### src/rtl/spi_master.sv
// Byte-oriented SPI mode-0 initiator (MSB first) with optional chip-select hold for bursts.
// All outputs registered; a byte takes 1+17*CLK_DIV cycles from start to rx_valid.
module spi_master #(
  parameter int CLK_DIV = 8,
  parameter int CNT_W   = 8
) (
  input  logic       CLK,
  input  logic       reset,
  input  logic [7:0] tx_byte,
  input  logic       start,
  input  logic       hold_cs,
  input  logic       cs_release,
  output logic       ready,
  output logic [7:0] rx_byte,
  output logic       rx_valid,
  output logic       spi_clk,
  output logic       mosi,
  output logic       cs_n,
  input  logic       miso
);

  typedef enum logic [2:0] {IDLE, SETUP, HIGH, LOW, GAP} state_t;

  localparam logic [CNT_W-1:0] LAST = CNT_W'(CLK_DIV - 1);

  state_t           state;
  logic [CNT_W-1:0] half_cnt;
  logic [3:0]       bit_cnt;
  logic [7:0]       tx_sr;
  logic [7:0]       rx_sr;
  logic             phase_end;

  assign phase_end = (half_cnt == LAST);

  always_ff @(posedge CLK) begin
    if (reset) begin
      state    <= IDLE;
      half_cnt <= '0;
      bit_cnt  <= '0;
      tx_sr    <= '0;
      rx_sr    <= '0;
      ready    <= 1'b1;
      rx_byte  <= '0;
      rx_valid <= 1'b0;
      spi_clk  <= 1'b0;
      mosi     <= 1'b0;
      cs_n     <= 1'b1;
    end else begin
      rx_valid <= 1'b0;
      case (state)
        IDLE: begin
          half_cnt <= '0;
          if (start) begin
            tx_sr   <= tx_byte;
            mosi    <= tx_byte[7];
            cs_n    <= 1'b0;
            ready   <= 1'b0;
            bit_cnt <= '0;
            state   <= SETUP;
          end else if (cs_release && !cs_n) begin
            cs_n  <= 1'b1;
            mosi  <= 1'b0;
            ready <= 1'b0;
            state <= GAP;
          end
        end
        SETUP: begin
          if (phase_end) begin
            half_cnt <= '0;
            spi_clk  <= 1'b1;
            state    <= HIGH;
          end else begin
            half_cnt <= half_cnt + 1'b1;
          end
        end
        HIGH: begin
          if (phase_end) begin
            half_cnt <= '0;
            spi_clk  <= 1'b0;
            rx_sr    <= {rx_sr[6:0], miso};
            bit_cnt  <= bit_cnt + 1'b1;
            // After the 8th sample mosi keeps bit 0 instead of shifting in a zero
            if (bit_cnt != 4'd7) begin
              tx_sr <= {tx_sr[6:0], 1'b0};
              mosi  <= tx_sr[6];
            end
            state <= LOW;
          end else begin
            half_cnt <= half_cnt + 1'b1;
          end
        end
        LOW: begin
          if (phase_end) begin
            half_cnt <= '0;
            if (bit_cnt == 4'd8) begin
              rx_byte  <= rx_sr;
              rx_valid <= 1'b1;
              if (hold_cs) begin
                ready <= 1'b1;
                state <= IDLE;
              end else begin
                cs_n  <= 1'b1;
                mosi  <= 1'b0;
                state <= GAP;
              end
            end else begin
              spi_clk <= 1'b1;
              state   <= HIGH;
            end
          end else begin
            half_cnt <= half_cnt + 1'b1;
          end
        end
        GAP: begin
          if (phase_end) begin
            half_cnt <= '0;
            ready    <= 1'b1;
            state    <= IDLE;
          end else begin
            half_cnt <= half_cnt + 1'b1;
          end
        end
        default: state <= IDLE;
      endcase
    end
  end

endmodule

### config.mk
export PLATFORM = asap7
export DESIGN_NAME = spi_master
export DESIGN_NICKNAME = d
export VERILOG_FILES = /design/src/rtl/spi_master.sv
export SDC_FILE = /design/constraint.sdc
export NUM_CORES = 1
export LEC_CHECK = 0
export BUFFER_PORTS_ARGS = -buffer_cell BUFx4_ASAP7_75t_R
export CAP_MARGIN = 20
export CORE_MARGIN = 2.5
export CORE_UTILIZATION = 59
export CORNER = WC
export DETAILED_ROUTE_END_ITERATION = 7
export PLACE_DENSITY = 0.78
export SYNTH_ARGS = -nofsm -noshare
export SYNTH_HDL_FRONTEND = slang
export SYNTH_SLANG_ARGS = --single-unit
### constraint.sdc
# times in ps, capacitances in fF
create_clock -name CLK -period 470 [get_ports CLK]
set_input_delay 23.5 -clock CLK [delete_from_list [all_inputs] [get_ports CLK]]
set_output_delay 23.5 -clock CLK [all_outputs]
set_load 0.5 [all_outputs]
==> metrics.txt, run 1 <==
FMAX 2300 MHz; Via-to-Cell Ratio 6.60; most common library cells after synthesis 43 x DFFHQNx1, 37 x NAND2x1, 30 x OA211x2; Antenna Cells 0; Pleak 467 nW; nature of the critical path endpoint register; CP Data Required Time 532 ps; max-cap viol count 0; Fin Setup TNS 0 ps; HPWL after detailed placement 405 µm; clock sinks 43; fin crit period 436 ps; average wire per standard cell 1.65 µm; Post-Syn Instances 272; Pins Over Slew Limit 0; top_reg_cell synth DFFHQNx1; DRC Markers 0; post-synthesis sequential area ratio 36.4%; Core Util, Final 66.3%; # port buffers 26; Max Fanout on Critical Path 6; Register Area 12.5 µm²; Worst-Skew Late Latency 83 ps; core area 55.1 µm²; final number of hold-violating endpoints 0; maximum vdd drop 1.73 mV; status complete, no violations; final worst-path cycle share 92.7%; Final Power 0.264 mW; grt ovf 0; RSZ-0062 raised after global routing false; Setup Crit Path Kind register to register; M2 Routed Length 238 µm; Worst Max-Slew Pin Slew 147 ps; asr flop ratio synth 0%; root buffer cell BUFx2; starting density of the core 62.5%; Routed Antenna Nets 0; Worst Min Path Start reset; die width 12.6 µm; drt initial violations 52; I/O pins 27; RR Startpoint half_cnt[0]; top cells by area, synth DFFHQNx1 36%, OA211x2 10%, NAND2x1 9.4%; routed wire length on M4 43 µm; Final WS setup 34.5 ps; vias in the first global route 1,964; Critical Path Start half_cnt[0]; Startpoint Class register; All-Layer GR Usage 4.26%; largest net degree at the start of global routing 20; Post-Syn Area per Cell 0.127 µm²; # fillers 281; footprint of the multi-input gates 16.7 µm²; clock-pin slew on the worst setup and hold paths 63 ps; first-pass GRT wire length 922 µm; clk buf depth 2; CTS resizes 0; drt pass-1 iters 3; share of layout cells above drive strength 1 36.4%; top layer in use M5; # nets final 288; TritonCTS clock tree built; power density cells 7230 nW/µm²; total CTS buffers 5; Final Skew 9.08 ps; crit path DAT 498 ps; cells along the critical path OR3x1 > OR4x1 > OR2x2 > XOR2x2 > AND2x2; crit-path max cell delay 130 ps; routability cong. 0.543; Yosys top cell area share 36.4%; die area 160 µm²; Relative slew margins 54.0%; drt total wl 543 µm; vias 2,170; M3 Wirelength 237 µm; H-Tree Depth 2; Final Setup Violations 0; site row count 27; Place WS 47.5 ps; Ys Warns 1; area leader, netlist DFFHQNx1; Slowest-stage cell, CP DFFHQNx1; Area Overhead vs Synth 6.23%; Hold Path Class primary input to register; count leader, synth DFFHQNx1; Cell Area, Synth 34.4 µm²; Syn Nets 286; Synth cell types 35; post-synthesis register bit count 43; height of the chip 12.6 µm
## registers in the layout, indices dropped and copies added, names as in the netlist
signal and count:
mosi 1, rx_valid 1, spi_clk 1, half_cnt 8, ready 1, tx_sr 7, rx_byte 8, bit_cnt 4
rx_sr 8, cs_n 1, state 3
## report_power, final
group / switching, mW / total [mW] / internal [mW] / leakage (nW)
sequential: 0.0136 / 0.119 / 0.106 / 112
clock: 0.0286 / 0.0486 / 0.0200 / 12.7
combinational: 0.0472 / 0.0963 / 0.0488 / 342
## routing by layer
metal  vias up  global-route usage, %
M1         890                      -
M2        1157                   10.3
M3         102                   7.27
M4          21                   1.67
M5           0                   1.63
M6           0                      0
M7           -                      0
## worst paths after layout
check	end	slack, ps	depth (start not counted)
worst max-delay path	half_cnt[6]	34	5
worst min-delay path	ready	7	3
worst max register to register	half_cnt[6]	34	5
worst min register to register	bit_cnt[3]	99	2
## kinds of logic after synthesis
| kind of cell | after synthesis | share of synthesized area (%) |
|---|---|---|
| AO/OA/AOI/OAI | 67 | 21.5 |
| XOR/XNOR | 2 | 0.932 |
| adder cells (fa/ha/maj) | 1 | 0.381 |
| buffers and inverters | 70 | 15.0 |
| flip-flops | 43 | 36.4 |
| AND/OR/NAND/NOR | 89 | 25.8 |
## repair_timing
action                                 4_1_cts  5_1_grt
hold buffers                                 4        1
setup buffers                                0        0
endpoints found under the hold margin        8        1
## through the flow
stage               instance area, µm²  instances  hold WS (ps)
floorplan                         34.4        272          54.8
global placement                  35.2        316          65.6
detailed placement                35.2        316          65.8
CTS                               36.5        328          3.16
global route                      36.6        329          2.71
finish                            36.6        329          6.81
## layout by cell type, fill, tap and decap left out, types with 2 or more instances in the layout
cell / instances
AND2x2: 8
AND3x1: 9
AND5x2: 2
AO21x1: 19
AO32x1: 2
AOI21x1: 6
BUFx2: 14
BUFx3: 2
BUFx4: 26
DFFHQNx1: 43
INVx1: 28
NAND2x1: 37
NAND3x1: 2
NOR2x1: 10
OA211x2: 30
OA21x2: 2
OAI21x1: 5
OR2x2: 2
OR3x1: 10
OR4x1: 2
## worst max-delay path, delay by kind of cell, from the launching register on
family / cells / cell delay, ps
xor+xnor: 1 / 52
flops: 1 / 130
simple gates: 4 / 232
## layout make-up
class | instances | area share, %
clock inverter | 1 | 0.877
tap | 54 | 4.31
timing repair buffer | 37 | 9.53
inverter | 28 | 3.35
clock buffer | 7 | 1.87
sequential | 43 | 34.3
multi-input combinational | 159 | 45.8
Note: power is estimated with default switching activity, not from simulation.
==> inputs of run 2 (changes only) <==
Settings changed: PLACE_DENSITY 0.78 to 0.81.
==> run 2 against run 1 <==
Hold slack improved by 0.086 ps. Power fell by 3.5%. Sequential power barely moved. Global-route usage barely moved. Largest power group unchanged. Combinational power rose by 2%. Critical endpoint unchanged.
==> metrics.txt, run 2 (synthesized netlist as in run 1, its figures left out) <==
Antenna Cells 0; Routed Antenna Nets 0; final worst-path cycle share 91.8%; Final Setup Violations 0; R2R Setup Slk 38 ps; die width 12.6 µm; most frequent cells in the layout 43 x DFFHQNx1, 37 x NAND2x1, 30 x OA211x2, 28 x INVx1, 26 x BUFx4; # port buffers 26; grt ovf 0; Via-to-Cell Ratio 6.53; Comb power frac 38.5%; Sw Share 34.5%; Place WS 46.2 ps; final number of hold-violating endpoints 0; site row count 27; root buffer cell BUFx2; power density cells 7040 nW/µm²; Cell Count, Final, Fillers Out 330; Net Sw Power 0.0880 mW; R2R depth 5; share of layout cells above drive strength 1 36.6%; commonest non-fill, non-tap cell in the layout DFFHQNx1; height of the chip 12.6 µm; Hold Path Stages 3; RSZ-0062 raised after global routing false; Hold Path Class primary input to register; Worst-Skew Late Latency 83 ps; Startpoint Class register; starting density of the core 62.5%; I/O pins 27; first-pass GRT wire length 917 µm; Worst Max-Slew Pin Slew 148 ps; Final Instance Area 36.2 µm²; DRC Markers 0; clock-pin slew on the worst setup and hold paths 59 ps; Final Skew 9.94 ps; Fin Setup TNS 0 ps; H-Tree Depth 2; top flop regs half_cnt x8, rx_byte x8, rx_sr x8; Sequential Power Share 46.3%; CP Data Required Time 532 ps; largest net degree at the start of global routing 27; fin crit period 432 ps; Inst Count DP 317; clock sinks 43; drt pass-1 iters 3; Setup Crit Path Kind register to register; Int Power 0.167 mW; drt initial violations 69; routability cong. 0.539; # nets final 289; HPWL after detailed placement 419 µm; crit path DAT 494 ps; clk buf depth 2; status complete, no violations; FMAX 2320 MHz; total CTS buffers 5; Pleak 463 nW; Relative slew margins 53.9%; hold slack 6.89 ps; vias 2,154; vias in the first global route 1,971; Pins Over Slew Limit 0; Final WS setup 38.3 ps; max-cap viol count 0; core area 55.1 µm²; dpl cell area 35.3 µm²; maximum vdd drop 1.51 mV; nature of the critical path endpoint register; Clock power frac 15.2%; TritonCTS clock tree built; average wire per standard cell 1.69 µm; Max Fanout on Critical Path 6; All-Layer GR Usage 4.30%; die area 160 µm²; drt total wl 559 µm; Setup Fix Bufs, Post-CTS 0; Area Overhead vs Synth 5.17%
==> run 2: metal layers <==
metal | vias up | GRT usage [%] | wire [µm]
M1 | 892 | - | -
M2 | 1139 | 9.49 | 224
M3 | 99 | 8.05 | 265
M4 | 24 | 1.82 | 46
M5 | 0 | 1.58 | 22
M6 | 0 | 0 | 0
M7 | - | 0 | 0
==> run 2: through the flow <==
stage / power, mW / util, %
after floorplan: 0.221 / -
after global placement: 0.218 / 64.0
after detailed placement: 0.219 / 64.0
after CTS: 0.256 / 65.6
after global routing: 0.264 / 65.7
final: 0.255 / 65.7
==> run 2: cell type report <==
class / instances / area, µm²
multi-input cells: 159 / 16.7
well taps: 54 / 1.57
inverters: 28 / 1.22
clock inverters: 2 / 0.146
repair buffers: 38 / 3.54
clock buffers: 6 / 0.437
flip-flops and latches: 43 / 12.5
fillers: 311 / 18.9
==> run 2: power by group through the flow <==
stage               Sequential [mW]  Combinational, mW  Clock, mW
detailed placement            0.122             0.0972          0
global placement              0.122             0.0966          0
finish                        0.118             0.0982     0.0389
floorplan                     0.117              0.104          0
CTS                           0.118             0.0980     0.0396
global route                  0.119              0.103     0.0419
==> run 2: worst paths after layout <==
| kind | end | start |
|---|---|---|
| setup / recovery | half_cnt[6] | half_cnt[0] |
| setup reg to reg | half_cnt[6] | half_cnt[0] |
| hold / removal | ready | reset |
| hold reg to reg | bit_cnt[3] | bit_cnt[3] |
==> run 2: worst max-delay path: stages, from the launching register on <==
cell,delay (ps)
DFFHQNx1,129
OR3x1,78
OR4x1,76
OR2x2,51
XOR2x2,52
AND2x2,28
==> run 2: repair_timing <==
| item | 4_1_cts | 5_1_grt |
|---|---|---|
| gates resized for setup | 0 | 0 |
| hold endpoints to repair | 8 | 1 |
| hold buffers | 4 | 1 |
